<file path="src/rtl/dmem_port_arbiter.sv">
// dmem_port_arbiter: shares one single-port memory between the fetch port and
// the MEM-stage load/store port. Fetch and data alternate on ties; an access
// that sees no mem_ack for TIMEOUT cycles is aborted with a sticky BusErr.
module dmem_port_arbiter #(
  parameter int TIMEOUT = 15
) (
  input  logic        CLK,
  input  logic        RSTn,
  input  logic        InstReqF,
  input  logic [31:0] PCF,
  output logic [31:0] InstrF,
  output logic        InstValidF,
  input  logic        MemReadM,
  input  logic        MemWriteM,
  input  logic [31:0] ALUresultM,
  input  logic [31:0] WriteDataM,
  output logic [31:0] ReadDataM,
  output logic        DataDoneM,
  output logic        StallM,
  output logic        mem_req,
  output logic        mem_we,
  output logic [31:0] mem_addr,
  output logic [31:0] mem_wdata,
  input  logic        mem_ack,
  input  logic [31:0] mem_rdata,
  output logic        BusErr
);

  typedef enum logic [1:0] {IDLE, INST, DATA, RESP} state_t;

  localparam logic [7:0] LAST_WAIT = 8'(TIMEOUT - 1);

  state_t      state, nextState;
  logic        lastData;   // 1 when the most recent completed access was data
  logic        weReg;
  logic [7:0]  waitCnt;
  logic [31:0] addrReg, wdataReg;
  logic        dataReq, busy, timeout, finish, grantData, grantInst;

  // A load+store request is treated as a store; either one is a data request.
  assign dataReq   = MemReadM | MemWriteM;
  assign busy      = (state == INST) || (state == DATA);
  // Ack wins over a timeout landing in the same cycle.
  assign timeout   = busy && !mem_ack && (waitCnt == LAST_WAIT);
  assign finish    = busy && (mem_ack || timeout);
  // Tie goes to whichever side was not served last.
  assign grantData = (state == IDLE) && dataReq && (!InstReqF || !lastData);
  assign grantInst = (state == IDLE) && InstReqF && !grantData;

  assign StallM    = dataReq & ~DataDoneM;
  assign mem_addr  = addrReg;
  assign mem_wdata = wdataReg;

  // State register
  always_ff @(posedge CLK or negedge RSTn) begin
    if (!RSTn) state <= IDLE;
    else       state <= nextState;
  end

  // Next-state logic
  always_comb begin
    nextState = state;
    case (state)
      IDLE:       if (grantData) nextState = DATA;
                  else if (grantInst) nextState = INST;
      INST, DATA: if (finish) nextState = RESP;
      RESP:       nextState = IDLE;
      default:    nextState = IDLE;
    endcase
  end

  // Outputs decoded from state; lastData already names the finished access in RESP
  always_comb begin
    mem_req    = busy;
    mem_we     = (state == DATA) && weReg;
    InstValidF = (state == RESP) && !lastData;
    DataDoneM  = (state == RESP) && lastData;
  end

  // Capture the granted request; these drive the memory bus for the whole access
  always_ff @(posedge CLK or negedge RSTn) begin
    if (!RSTn) begin
      addrReg  <= '0;
      wdataReg <= '0;
      weReg    <= 1'b0;
    end else if (grantInst) begin
      addrReg  <= PCF;
      weReg    <= 1'b0;
    end else if (grantData) begin
      addrReg  <= ALUresultM;
      wdataReg <= WriteDataM;
      weReg    <= MemWriteM;
    end
  end

  // Wait counter: cleared on grant, counts cycles spent without an ack
  always_ff @(posedge CLK or negedge RSTn) begin
    if (!RSTn)                    waitCnt <= '0;
    else if (grantInst || grantData) waitCnt <= '0;
    else if (busy && !mem_ack)    waitCnt <= waitCnt + 8'd1;
  end

  // Completion: results are loaded on the edge into RESP so they are valid
  // alongside the done pulse; a timed-out read returns zero.
  always_ff @(posedge CLK or negedge RSTn) begin
    if (!RSTn) begin
      InstrF    <= '0;
      ReadDataM <= '0;
      lastData  <= 1'b0;
      BusErr    <= 1'b0;
    end else if (finish) begin
      lastData <= (state == DATA);
      if (timeout) BusErr <= 1'b1;
      if (state == INST)
        InstrF <= timeout ? 32'h0 : mem_rdata;
      else if (!weReg)
        ReadDataM <= timeout ? 32'h0 : mem_rdata;
    end
  end

endmodule

</file>
<file path="config.mk">
export PLATFORM = asap7
export DESIGN_NAME = dmem_port_arbiter
export DESIGN_NICKNAME = d
export VERILOG_FILES = /design/src/rtl/dmem_port_arbiter.sv
export SDC_FILE = /design/constraint.sdc
export NUM_CORES = 1
export LEC_CHECK = 0
export BUFFER_PORTS_ARGS = -buffer_cell BUFx2_ASAP7_75t_R
export CAP_MARGIN = 30
export CORE_UTILIZATION = 45
export CORNER = WC
export CTS_CLUSTER_SIZE = 28
export DETAILED_ROUTE_END_ITERATION = 7
export HOLD_SLACK_MARGIN = 2.0
export MAX_ROUTING_LAYER = M5
export PLACE_DENSITY = 0.75
export SLEW_MARGIN = 20
export SYNTH_ARGS = -nofsm -noshare
export SYNTH_HDL_FRONTEND = slang
export SYNTH_SLANG_ARGS = --single-unit
export TNS_END_PERCENT = 50
</file>
<file path="constraint.sdc">
# times in ps, capacitances in fF
create_clock -name CLK -period 640 [get_ports CLK]
set_clock_uncertainty 5 [all_clocks]
set_input_delay 32 -clock CLK [delete_from_list [all_inputs] [get_ports CLK]]
set_output_delay 32 -clock CLK [all_outputs]
set_load 3 [all_outputs]
</file>
After elaboration in Yosys (flattened, before gate mapping)
Cells that the tools add are included.
{"block": "word_totals", "register_bits": 141, "input_bits": 134, "output_inout_bits": 134, "wordCells": 60}
{"block": "classes", "n_addsub": 1, "eq_ne": 6, "muxes": 11, "bitwise": 6, "reduce_logical": 27}
{"op": "two-way mux 32 bit", "count": 3}
{"op": "two-way mux 8 bit", "count": 2}
{"op": "logical AND 1 bit", "count": 10}
{"op": "adder 8 x 1 -> 8 bit, second input constant", "count": 1}
{"op": "== test 8 x 4 -> 1 bit, second input constant", "count": 1}
{"op": "AND reduction 2 bit", "count": 4}
{"op": "two-way mux 2 bit", "count": 3}
{"op": "one-hot mux 2 bit (3 select lines)", "count": 1}
{"op": "== test 2 bit, second input constant", "count": 2}
{"op": "logical NOT 1 bit", "count": 4}
{"op": "logical OR 1 bit", "count": 4}
{"op": "NOT 1 bit", "count": 4}
{"op": "nonzero test 2 bit", "count": 2}
{"op": "!= test 3 bit, second input constant", "count": 1}
{"op": "AND reduction 3 bit", "count": 1}
{"op": "== test 2 x 1 -> 1 bit, second input constant", "count": 1}
{"op": "logical NOT 2 bit", "count": 1}
{"op": "two-way mux 1 bit", "count": 2}
{"op": "!= test 2 bit, second input constant", "count": 1}
{"op": "OR reduction 2 bit", "count": 1}
{"op": "AND 1 bit", "count": 1}
{"op": "OR 1 bit", "count": 1}

Depth between registers and ports, before layout
Gate-level depths: netlist of run 1.
{"block": "logic_depth", "word_depth": 8, "depth_mapped": 7, "ltp_nobuf": 4}

Least setup slack after synthesis of run 1
No wires, ideal clock.
{"block": "synth_path", "kind": "register to register", "startpoint": "register state[0]", "endpoint": "register waitCnt[6]", "setup_time_ps": 34.1, "arrival_ps": 350.5, "required_time_ps": 600.9, "path_slack_ps": 250.4, "path_stages_with_launch": 6, "n_path_buf": 1, "synth_period_minus_slack_ps": 389.6, "path_cell_list": "DFFASRHQNx1 BUFx6f XNOR2x1 OR5x1 XOR2x2 AND2x2"}
{"block": "synth_between", "elab_chain_cells": 7, "elab_cells_between_ends": 13, "cone_classes": "eq/ne (2); mux (1); reduce/logical (10)"}
{"element": "start, declared", "line": "33", "source": "state_t state, nextState;"}
{"element": "start signal, assigned", "line": "57", "source": "else state <= nextState;"}
{"element": "logical NOT 2 bit", "line": "47, 48"}
{"element": "logical AND 1 bit (2 in series)", "line": "47", "source": "assign grantData = (state == IDLE) && dataReq && (!InstReqF || !lastData);"}
{"element": "logical NOT 1 bit", "line": "48", "source": "assign grantInst = (state == IDLE) && InstReqF && !grantData;"}
{"element": "logical AND 1 bit", "line": "48"}
{"element": "logical OR 1 bit", "line": "99", "source": "else if (grantInst || grantData) waitCnt <= '0;"}
{"element": "two-way mux 8 bit or nonzero test 2 bit (tied branches)"}
{"element": "end signal, assigned", "line": "100", "source": "else if (busy && !mem_ack) waitCnt <= waitCnt + 8'd1;"}
{"element": "end, declared", "line": "36", "source": "logic [7:0] waitCnt;"}
Several ways; a longest one is shown, not always the timed one.
A chain may end at the register's enable or synchronous reset.

Worst setup path after layout of run 1
{"block": "layout_path", "startpoint": "register state[0]", "endpoint": "register addrReg[20], in the netlist mem_addr[20]"}
{"block": "layout_between", "elab_chain_cells": 6, "elab_cells_between_ends": 8, "cone_classes": "mux (1); reduce/logical (7)"}
{"element": "logical NOT 2 bit *", "line": "47, 48"}
{"element": "logical AND 1 bit (2 in series)", "line": "47"}
{"element": "logical NOT 1 bit", "line": "48"}
{"element": "logical AND 1 bit", "line": "48"}
{"element": "two-way mux 32 bit or nonzero test 2 bit (tied branches)"}
{"element": "end signal, assigned", "line": "90", "source": "addrReg <= ALUresultM;"}
{"element": "end, declared", "line": "37", "source": "logic [31:0] addrReg, wdataReg;"}
Every way passes the cells marked *; elsewhere a longest branch is shown, timed or not.

==> metrics.md, run 1 <==
| Metric | Value |
|---|---|
| Startpoint types | `flop` |
| Max H-tree Level | `4` |
| Chip Height | `16.9 um` |
| Routed WL per cell | `1.92 um` |
| Max transition margin | `37.5%` |
| Final ANT Viol Nets | `0` |
| Post-DP HPWL | `1.65 mm` |
| CP cell instances | `AND3x1, BUFx6f, AND2x2, OR3x1, OA21x2, BUFx2` |
| PwrDens | `8350 nW/um^2` |
| Ports | `268` |
| Largest cells by area after synthesis | `DFFASRHQNx1, AO32x1, AND2x2` |
| N_diodes | `0` |
| First-pass GRT wire length | `4.15 mm` |
| Delay-heaviest family, CP | `simple AND/OR/NAND/NOR gates` |
| Clk buf depth | `2` |
| Asr flop ratio synth | `100%` |
| Multi-input logic area | `30.5 um^2` |
| Die area | `285 um^2` |
| Most used DFF post-synth | `DFFASRHQNx1` |
| Area Growth Syn to Fin | `47.9%` |
| Num CTS Buffers | `17` |
| Top-count cell post-synth | `DFFASRHQNx1` |
| Share of the synthesized area in the top cell type | `53.7%` |
| Proportion of layout cells with a drive suffix above 1 | `54.1%` |
| Gr ovfl total | `0` |
| Minimum clock period | `486 ps` |
| Worst Path Buf+Inv | `2` |
| Register bit count reported by yosys | `141` |
| Port buffer count | `267` |
| Crit share post-route | `76.0%` |
| Pin count of the biggest net entering global routing | `92` |
| Vias | `8918` |
| Worst Tran Pin Value | `200 ps` |
| Area leader, netlist | `DFFASRHQNx1` |
| Root buf cell | `BUFx4` |
| GRT Overall Usage | `14.8%` |
| Worst EP required | `723 ps` |
| Die width | `16.9 um` |
| CTS clk-pin slew, worst paths | `24 ps` |
| Max Cap Violations | `0` |
| Initial Utilization | `46.1%` |
| # nets final | `1456` |
| DR DRC count | `0` |
| Unrepaired setup endpoints after global routing | `no` |
| CORE AREA | `216 um^2` |
| Drt total wl | `2.77 mm` |
| Storage cell area | `53.5 um^2` |
| Clock Latency Late Sink | `122 ps` |
| Synth warnings | `1` |
| Post-CTS setup buffers | `0` |
| First drt pass iteration count | `4` |
| CP Max Fanout | `52` |
| Synth Area per Inst | `0.143 um^2` |
| CTS tree | `done` |
| Vias in the first global route | `8424` |
| Vias/cell | `6.18` |
| Final GP Congestion | `0.595` |
| 1st-iter DRT viols | `200` |
| Max Slew Vio Count | `0` |
| Cts hold-fix bufs | `230` |
| Instance count of the mapped netlist | `697` |
| Cell variety after synth | `31` |
| VDD IR max | `3.04 mV` |
| Crit Path Class | `reg -> reg` |
| Fill cell count | `981` |
| Rows | `54` |
| Pre-CTS setup slack | `194 ps` |
| Setup_tns | `0 ps` |
| Setup Viol. Count Final | `0` |
| Leakage | `1460 nW` |
| Status | `finished clean` |
| Worst EP arrival | `569 ps` |
| Mapped Area | `99.5 um^2` |
| Max Freq | `2060 MHz` |
| Slowest Stage Delay on Critical Path | `141 ps` |
| Worst path slowest cell | `DFFASRHQNx1` |
| Crit end category | `flop` |
| Post-route setup slack | `154 ps` |
| Register area share after synthesis | `53.7%` |
| Final hold violation count | `0` |
| Top cells by count, synth | `DFFASRHQNx1, INVx1, AND2x2, AO32x1, BUFx3` |
| CTS sink cnt | `141` |
| Tightest Hold Check Type | `in -> reg` |
## cell type report
cell class              instances  area share [%]
flip-flops and latches        141            36.3
repair buffers                574            28.7
multi-input cells             310            20.8
tie cells                     141            4.19
inverters                     137            4.08
clock buffers                  20            2.68
well taps                     108            2.14
clock inverters                12            1.13
## final timing paths
kind	start	slack (ps)	cells past startpoint	to
max	state[0]	154	6	mem_addr[20]
min	WriteDataM[3]	11	5	mem_wdata[3]
max reg2reg	state[0]	154	6	mem_addr[20]
min reg2reg	BusErr	94	2	BusErr
max in group asynchronous	RSTn	526	5	lastData
min in group asynchronous	RSTn	14	5	mem_addr[5]
## cell families after synthesis
logic type	Yosys count	synth area share [%]
and+or+nand+nor	164	14.8
AOI/OAI and AO/OA	143	15.4
xor gates and xnor gates	3	0.498
DFF	141	53.7
buffers and inverters	245	15.6
other	1	0.0439
## routing by layer
| layer | up-vias | share of wire, % | global-route usage (%) | wire length, um |
|---|---|---|---|---|
| M7 | - | 0 | - | 0 |
| M4 | 154 | 15 | 4.97 | 418 |
| M6 | 0 | 0 | - | 0 |
| M5 | 0 | 5.3 | 4.22 | 146 |
| M3 | 829 | 50 | 23.3 | 1390 |
| M1 | 3297 | - | - | - |
| M2 | 4638 | 29 | 23.5 | 816 |
## cells in the final DEF, fill, tap and decap left out, types with 2 or more instances in the layout
master / netlist / final
NOR2x1: 36 / 36
INVx3: 0 / 2
OAI21x1: 4 / 4
NAND2x2: 3 / 3
OA21x2: 32 / 32
BUFx6f: 8 / 3
TIEHIx1: 1 / 141
INVx6: 0 / 4
INVx4: 0 / 2
DFFASRHQNx1: 141 / 141
AND3x1: 8 / 8
OR2x2: 2 / 2
BUFx8: 0 / 2
NAND2x1: 3 / 3
OR3x1: 35 / 35
AND2x2: 71 / 71
OA211x2: 2 / 2
AO32x1: 65 / 65
BUFx2: 35 / 566
XOR2x2: 2 / 2
BUFx10: 0 / 18
BUFx3: 62 / 3
AO21x1: 36 / 36
OR4x1: 2 / 2
INVx1: 136 / 136
INVx5: 0 / 2
## state kept, by name, summed over array words and instances, names as in the netlist
register / cells
InstrF: 32
weReg: 1
ReadDataM: 32
lastData: 1
waitCnt: 8
BusErr: 1
mem_wdata: 32
state: 2
mem_addr: 32
## stage by stage
stage	std cells	hold slack, ps	power (W)	instance area [um^2]	utilization, %
5_1_grt	1443	4.23	0.00127	147	68.2
3_3_place_gp	1114	67.4	0.000932	120	55.5
4_1_cts	1376	-44.5	0.00121	142	66.0
6_report	1443	11.1	0.00123	147	68.2
2_1_floorplan	837	-1.25	0.000863	106	-
3_5_place_dp	1114	67.5	0.000938	120	55.5
## power by group
group | internal [W] | switching (W) | total, W
Clock | 0.000110 | 0.0000898 | 0.000200
Sequential | 0.000338 | 0.0000444 | 0.000383
Combinational | 0.000316 | 0.000329 | 0.000646
Total | 0.000764 | 0.000463 | 0.00123
## worst min-delay path, cell delays in order
cell    delay, ps
BUFx2          23
BUFx2          26
BUFx2          26
AND2x2         28
AO21x1         26
Note: power is estimated with default switching activity, not from simulation.
==> run 2, diff against run 1 <==
--- a/config.mk
+++ b/config.mk
@@ -5,6 +5,7 @@
 export SDC_FILE = /design/constraint.sdc
 export NUM_CORES = 1
 export LEC_CHECK = 0
+export ABC_AREA = 1
 export BUFFER_PORTS_ARGS = -buffer_cell BUFx2_ASAP7_75t_R
 export CAP_MARGIN = 30
 export CORE_UTILIZATION = 45
@@ -13,7 +14,7 @@
 export DETAILED_ROUTE_END_ITERATION = 7
 export HOLD_SLACK_MARGIN = 2.0
 export MAX_ROUTING_LAYER = M5
-export PLACE_DENSITY = 0.75
+export PLACE_DENSITY = 0.74
 export SLEW_MARGIN = 20
 export SYNTH_ARGS = -nofsm -noshare
 export SYNTH_HDL_FRONTEND = slang
==> constraint.sdc (replaced) <==
# times in ps, capacitances in fF
create_clock -name CLK -period 480 [get_ports CLK]
set_clock_uncertainty 5 [all_clocks]
set_input_delay 24 -clock CLK [delete_from_list [all_inputs] [get_ports CLK]]
set_output_delay 24 -clock CLK [all_outputs]
set_load 3 [all_outputs]
==> metrics.md, run 2 <==
| Metric | Value |
|---|---|
| Minimum clock period | `484 ps` |
| Synth Area per Inst | `0.139 um^2` |
| Most frequent cells in the layout | `BUFx2, INVx1, DFFASRHQNx1, TIEHIx1, OAI21x1` |
| Num CTS Buffers | `17` |
| CORE AREA | `239 um^2` |
| Register area share after synthesis | `49.0%` |
| Cell variety after synth | `28` |
| Gr ovfl total | `0` |
| Largest cells by area after synthesis | `DFFASRHQNx1, OAI21x1, NAND2x1` |
| Worst EP arrival | `569 ps` |
| Crit Path Class | `reg -> reg` |
| Path depth of the worst reg2reg path | `8` |
| CTS sink cnt | `141` |
| Drt total wl | `3.70 mm` |
| Setup_tns | `-6.58 ps` |
| Die width | `17.6 um` |
| Mapped Area | `109 um^2` |
| Routed WL per cell | `2.03 um` |
| Instance count of the mapped netlist | `783` |
| Post-DP HPWL | `1.89 mm` |
| CTS clk-pin slew, worst paths | `24 ps` |
| Post-synthesis xor/xnor area fraction | `0.160%` |
| First-pass GRT wire length | `4.44 mm` |
| Violated checks | `setup timing` |
| Adder-Cell Fraction of Synth Area | `0%` |
| Flop2flop setup slack | `-4 ps` |
| Die area | `309 um^2` |
| Vias in the first global route | `9150` |
| Vias/cell | `6.12` |
| Worst r2r src | `state[1]` |
| Clk buf depth | `2` |
| Crit end category | `flop` |
| Max Slew Vio Count | `0` |
| Crit share post-route | `101%` |
| Clock Latency Late Sink | `123 ps` |
| First drt pass iteration count | `4` |
| Startpoint types | `flop` |
| Register bit count reported by yosys | `141` |
| CTS tree | `done` |
| Max Cap Violations | `0` |
| Tightest Hold Check Type | `in -> reg` |
| Final ANT Viol Nets | `0` |
| Initial Utilization | `45.7%` |
| PwrDens | `9960 nW/um^2` |
| Post-route setup slack | `-4.29 ps` |
| Hold Crit Depth | `6` |
| Chip Height | `17.6 um` |
| Pre-CTS setup slack | `45.4 ps` |
| Setup Viol. Count Final | `2` |
| Fill cell count | `916` |
| Final GP Congestion | `0.624` |
| Synth warnings | `1` |
| Most common cell after layout, fill and taps aside | `BUFx2` |
| Port buffer count | `267` |
| # nets final | `1832` |
| Rows | `57` |
| Area Growth Syn to Fin | `64.6%` |
| GRT Overall Usage | `14.5%` |
| Root buf cell | `BUFx4` |
| Vias | `11200` |
| 1st-iter DRT viols | `137` |
| Proportion of layout cells with a drive suffix above 1 | `49.2%` |
| Top-count cell post-synth | `INVx1` |
| Leakage | `1810 nW` |
| Most used DFF post-synth | `DFFASRHQNx1` |
| DR DRC count | `0` |
| Simple-Gate Fraction of Synth Area | `19.1%` |
| Worst EP required | `565 ps` |
| Largest family of logic cells by synthesized area | `compound AO/OA/AOI/OAI gates` |
| Worst Hold Path EP | `mem_addr[30]` |
| Final hold violation count | `0` |
| CP Max Fanout | `32` |
| Share of the synthesized area in the top cell type | `49.0%` |
| Ports | `268` |
| VDD IR max | `4.51 mV` |
| Hold Startpoint | `ALUresultM[30]` |
| Max transition margin | `43.8%` |
| Worst Tran Pin Value | `180 ps` |
| Top cells by count, synth | `INVx1, DFFASRHQNx1, OAI21x1, NAND2x1, NOR2x1` |
| Max Freq | `2060 MHz` |
| R2r endpoint | `mem_addr[11]` |
| Max H-tree Level | `4` |
| Asr flop ratio synth | `100%` |
| N_diodes | `0` |
| Status | `finished, violations left` |
| Area leader, netlist | `DFFASRHQNx1` |
| Fraction of the mapped netlist area in compound gates | `20.5%` |
| Pin count of the biggest net entering global routing | `90` |
==> run 2: changes by cell type after synthesis, moves of 4 or more <==
cell | before | now
BUFx3 | 62 | 13
AOI21x1 | 0 | 9
AOI22x1 | 0 | 12
BUFx6f | 8 | 3
AND3x1 | 8 | 4
BUFx2 | 35 | 24
AND2x2 | 71 | 4
OA21x2 | 32 | 0
INVx1 | 136 | 182
NOR2x1 | 36 | 42
OAI21x1 | 4 | 135
NAND3x1 | 0 | 24
AO32x1 | 65 | 0
NAND2x1 | 3 | 103
==> run 2: cell type report <==
type / count / area [um^2] / area share (%)
sequential: 141 / 53.5 / 29.8
clock buffer: 20 / 3.95 / 2.20
tie: 141 / 6.17 / 3.43
tap: 114 / 3.32 / 1.85
timing repair buffer: 801 / 60.1 / 33.5
inverter: 184 / 8.11 / 4.51
clock inverter: 11 / 1.02 / 0.568
multi-input combinational: 412 / 43.4 / 24.2
==> run 2: worst max-delay path by stage <==
stage                     cells after the start        from  slack, ps            to
after detailed placement                      7    state[0]         45   mem_addr[2]
after floorplan                               6  waitCnt[4]         76    InstrF[10]
final                                         8    state[1]         -4  mem_addr[11]
after CTS                                     8    state[0]          3  ReadDataM[6]
after global placement                        7    state[0]         49  mem_addr[10]
after global routing                          8    state[1]        -12  mem_addr[11]
==> run 2: worst max-delay path, cell delays in order, from the launching register on <==
cell and delay (ps):
DFFASRHQNx1 125, NAND2x2 53, AOI21x1 33, AOI21x1 31, BUFx6f 60, AOI22x1 37, BUFx2 42, NAND2x1 16
BUFx2 29
==> run 2: logic make-up after synthesis <==
family | Yosys count
other | 1
flip-flops | 141
AND/OR/NAND/NOR | 215
AO/OA/AOI/OAI | 196
XOR/XNOR | 1
buffers and inverters | 229
==> run 2: per-stage QoR <==
step | total power (W) | hold slack, ps | instance area (um^2) | utilization [%] | cells
after floorplan | 0.00111 | -9.25 | 115 | - | 923
after global placement | 0.00132 | 51.2 | 137 | 57.5 | 1289
after global routing | 0.00184 | 1.01 | 180 | 75.3 | 1824
after detailed placement | 0.00133 | 51.7 | 137 | 57.5 | 1289
after CTS | 0.00169 | -77.2 | 162 | 67.8 | 1588
final | 0.00179 | 5.81 | 180 | 75.3 | 1824
==> run 2: metal layers <==
layer,global-route usage (%),vias to the layer above,routed length [um]
M4,5.77,154,557
M3,22.0,1071,1890
M6,-,0,0
M5,2.97,0,146
M7,-,-,0
M2,24.0,5844,1110
M1,-,4093,-
==> run 2: timing repair <==
action / 4_1_cts / 5_1_grt
endpoints found under the hold margin: 222 / 206
gates resized for setup: 0 / 1
endpoints found under the setup margin: 0 / 9
hold buffers: 268 / 233
setup buffers: 0 / 1
==> run 2: power by group <==
group | switching (W) | total [W] | internal (W)
logic | 0.000572 | 0.00100 | 0.000426
registers | 0.0000808 | 0.000528 | 0.000447
clock network | 0.000117 | 0.000260 | 0.000144
==> run 3, diff against run 2 <==
--- a/config.mk
+++ b/config.mk
@@ -14,7 +14,8 @@
 export DETAILED_ROUTE_END_ITERATION = 7
 export HOLD_SLACK_MARGIN = 2.0
 export MAX_ROUTING_LAYER = M5
-export PLACE_DENSITY = 0.74
+export PLACE_DENSITY_LB_ADDON = 0.08
+export SKIP_CTS_REPAIR_TIMING = 1
 export SLEW_MARGIN = 20
 export SYNTH_ARGS = -nofsm -noshare
 export SYNTH_HDL_FRONTEND = slang
==> metrics.md, run 3 (synthesized netlist as in run 2, its figures left out) <==
| Metric | Value |
|---|---|
| Status | `finished, violations left` |
| Violated checks | `hold timing` |
| Vias in the first global route | `7618` |
| Drt total wl | `2.66 mm` |
| Max Cap Violations | `0` |
| Initial Utilization | `45.7%` |
| Wire length on M2 | `966 um` |
| Setup_tns | `0 ps` |
| GRT Overall Usage | `12.3%` |
| First drt pass iteration count | `4` |
| Unrepaired setup endpoints after global routing | `no` |
| Ports | `268` |
| Max H-tree Level | `4` |
| Crit end category | `primary output` |
| Clock Latency Late Sink | `121 ps` |
| Worst path slowest cell | `DFFASRHQNx1` |
| Port buffer count | `267` |
| Leakage | `1530 nW` |
| R2r endpoint | `waitCnt[5]` |
| Vias | `9160` |
| CTS tree | `done` |
| Final hold violation count | `82` |
| Num CTS Buffers | `17` |
| Chip Height | `17.6 um` |
| PwrDens | `10000 nW/um^2` |
| Crit share post-route | `96.0%` |
| Pre-CTS setup slack | `22.0 ps` |
| Gr ovfl total | `0` |
| Hold Crit Depth | `3` |
| Most frequent cells in the layout | `BUFx2, INVx1, DFFASRHQNx1, TIEHIx1, OAI21x1` |
| Worst EP arrival | `432 ps` |
| VDD IR max | `4.07 mV` |
| Area Growth Syn to Fin | `47.6%` |
| CORE AREA | `239 um^2` |
| DR DRC count | `0` |
| Path depth of the worst reg2reg path | `5` |
| Startpoint types | `flop` |
| Root buf cell | `BUFx4` |
| N_diodes | `0` |
| Worst EP required | `451 ps` |
| Die area | `309 um^2` |
| Max Slew Vio Count | `0` |
| First-pass GRT wire length | `3.73 mm` |
| Flop2flop setup slack | `19 ps` |
| Routed wl M4 | `269 um` |
| Vias/cell | `5.81` |
| Max transition margin | `37.8%` |
| Worst Tran Pin Value | `199 ps` |
| CP Max Fanout | `4` |
| Minimum clock period | `461 ps` |
| Worst r2r src | `state[0]` |
| Final GP Congestion | `0.596` |
| Fin util | `67.5%` |
| Routed WL per cell | `1.68 um` |
| 1st-iter DRT viols | `97` |
| Most common cell after layout, fill and taps aside | `BUFx2` |
| Post-route setup slack | `19.0 ps` |
| Worst Hold Margin | `-72.2 ps` |
| CP cell instances | `BUFx2, NOR2x1, AND2x2, NOR2x1, BUFx2` |
| Die width | `17.6 um` |
| # nets final | `1585` |
| Clk buf depth | `2` |
| Final ANT Viol Nets | `0` |
| Crit Path Class | `reg -> out` |
| Setup Viol. Count Final | `0` |
| Max Freq | `2170 MHz` |
| Pin count of the biggest net entering global routing | `71` |
| Hold Startpoint | `PCF[30]` |
| Rows | `57` |
| Slowest Stage Delay on Critical Path | `125 ps` |
| Proportion of layout cells with a drive suffix above 1 | `40.7%` |
| CTS clk-pin slew, worst paths | `23 ps` |
| CTS sink cnt | `141` |
| Tightest Hold Check Type | `in -> reg` |
| Post-DP HPWL | `1.79 mm` |
| Worst Hold Path EP | `mem_addr[30]` |
| Routed length on M3 | `1.28 mm` |
## run 3: metal layers
| metal | part of all wire [%] | vias to the layer above | track usage [%] |
|---|---|---|---|
| M5 | 5.2 | 0 | 3.88 |
| M6 | 0 | 0 | - |
| M1 | - | 3599 | - |
| M2 | 36 | 4843 | 21.6 |
| M4 | 10 | 146 | 3.94 |
| M3 | 48 | 572 | 17.4 |
| M7 | 0 | - | - |
## run 3: critical path, delay by kind of cell, from the launching register on
| family | cells | cell delay [ps] |
|---|---|---|
| flip-flops | 1 | 125 |
| AND/OR/NAND/NOR | 3 | 89 |
| buffers and inverters | 2 | 96 |
## run 3: worst max-delay path by stage
stage | end | from
global placement | waitCnt[5] | state[0]
detailed placement | waitCnt[5] | state[0]
floorplan | InstrF[10] | waitCnt[4]
CTS | StallM | state[1]
finish | StallM | state[1]
global route | StallM | state[1]
## run 3: layout make-up
| type | instances | area (um^2) |
|---|---|---|
| Tie cell | 141 | 6.17 |
| Timing Repair Buffer | 554 | 41.3 |
| Fill cell | 1334 | 77.5 |
| Clock buffer | 20 | 3.85 |
| Multi-Input combinational cell | 412 | 43.4 |
| Tap cell | 114 | 3.32 |
| Inverter | 184 | 8.11 |
| Clock inverter | 11 | 1.41 |
| Sequential cell | 141 | 53.5 |
## run 3: stage by stage
step / power, W / hold slack, ps / cell area (um^2) / instances
after floorplan: 0.00111 / -9.25 / 115 / 923
after global placement: 0.00131 / 49.6 / 136 / 1282
after detailed placement: 0.00132 / 50.3 / 136 / 1282
after CTS: 0.00157 / -83.8 / 142 / 1313
after global routing: 0.00168 / -78.4 / 161 / 1577
final: 0.00161 / -72.2 / 161 / 1577
## run 3: power by group
| group | internal, W | leakage, nW | switching (W) | total (W) |
|---|---|---|---|---|
| sequential | 0.000447 | 321 | 0.0000714 | 0.000518 |
| combinational | 0.000335 | 1120 | 0.000504 | 0.000839 |
| clock | 0.000140 | 95.1 | 0.000114 | 0.000254 |
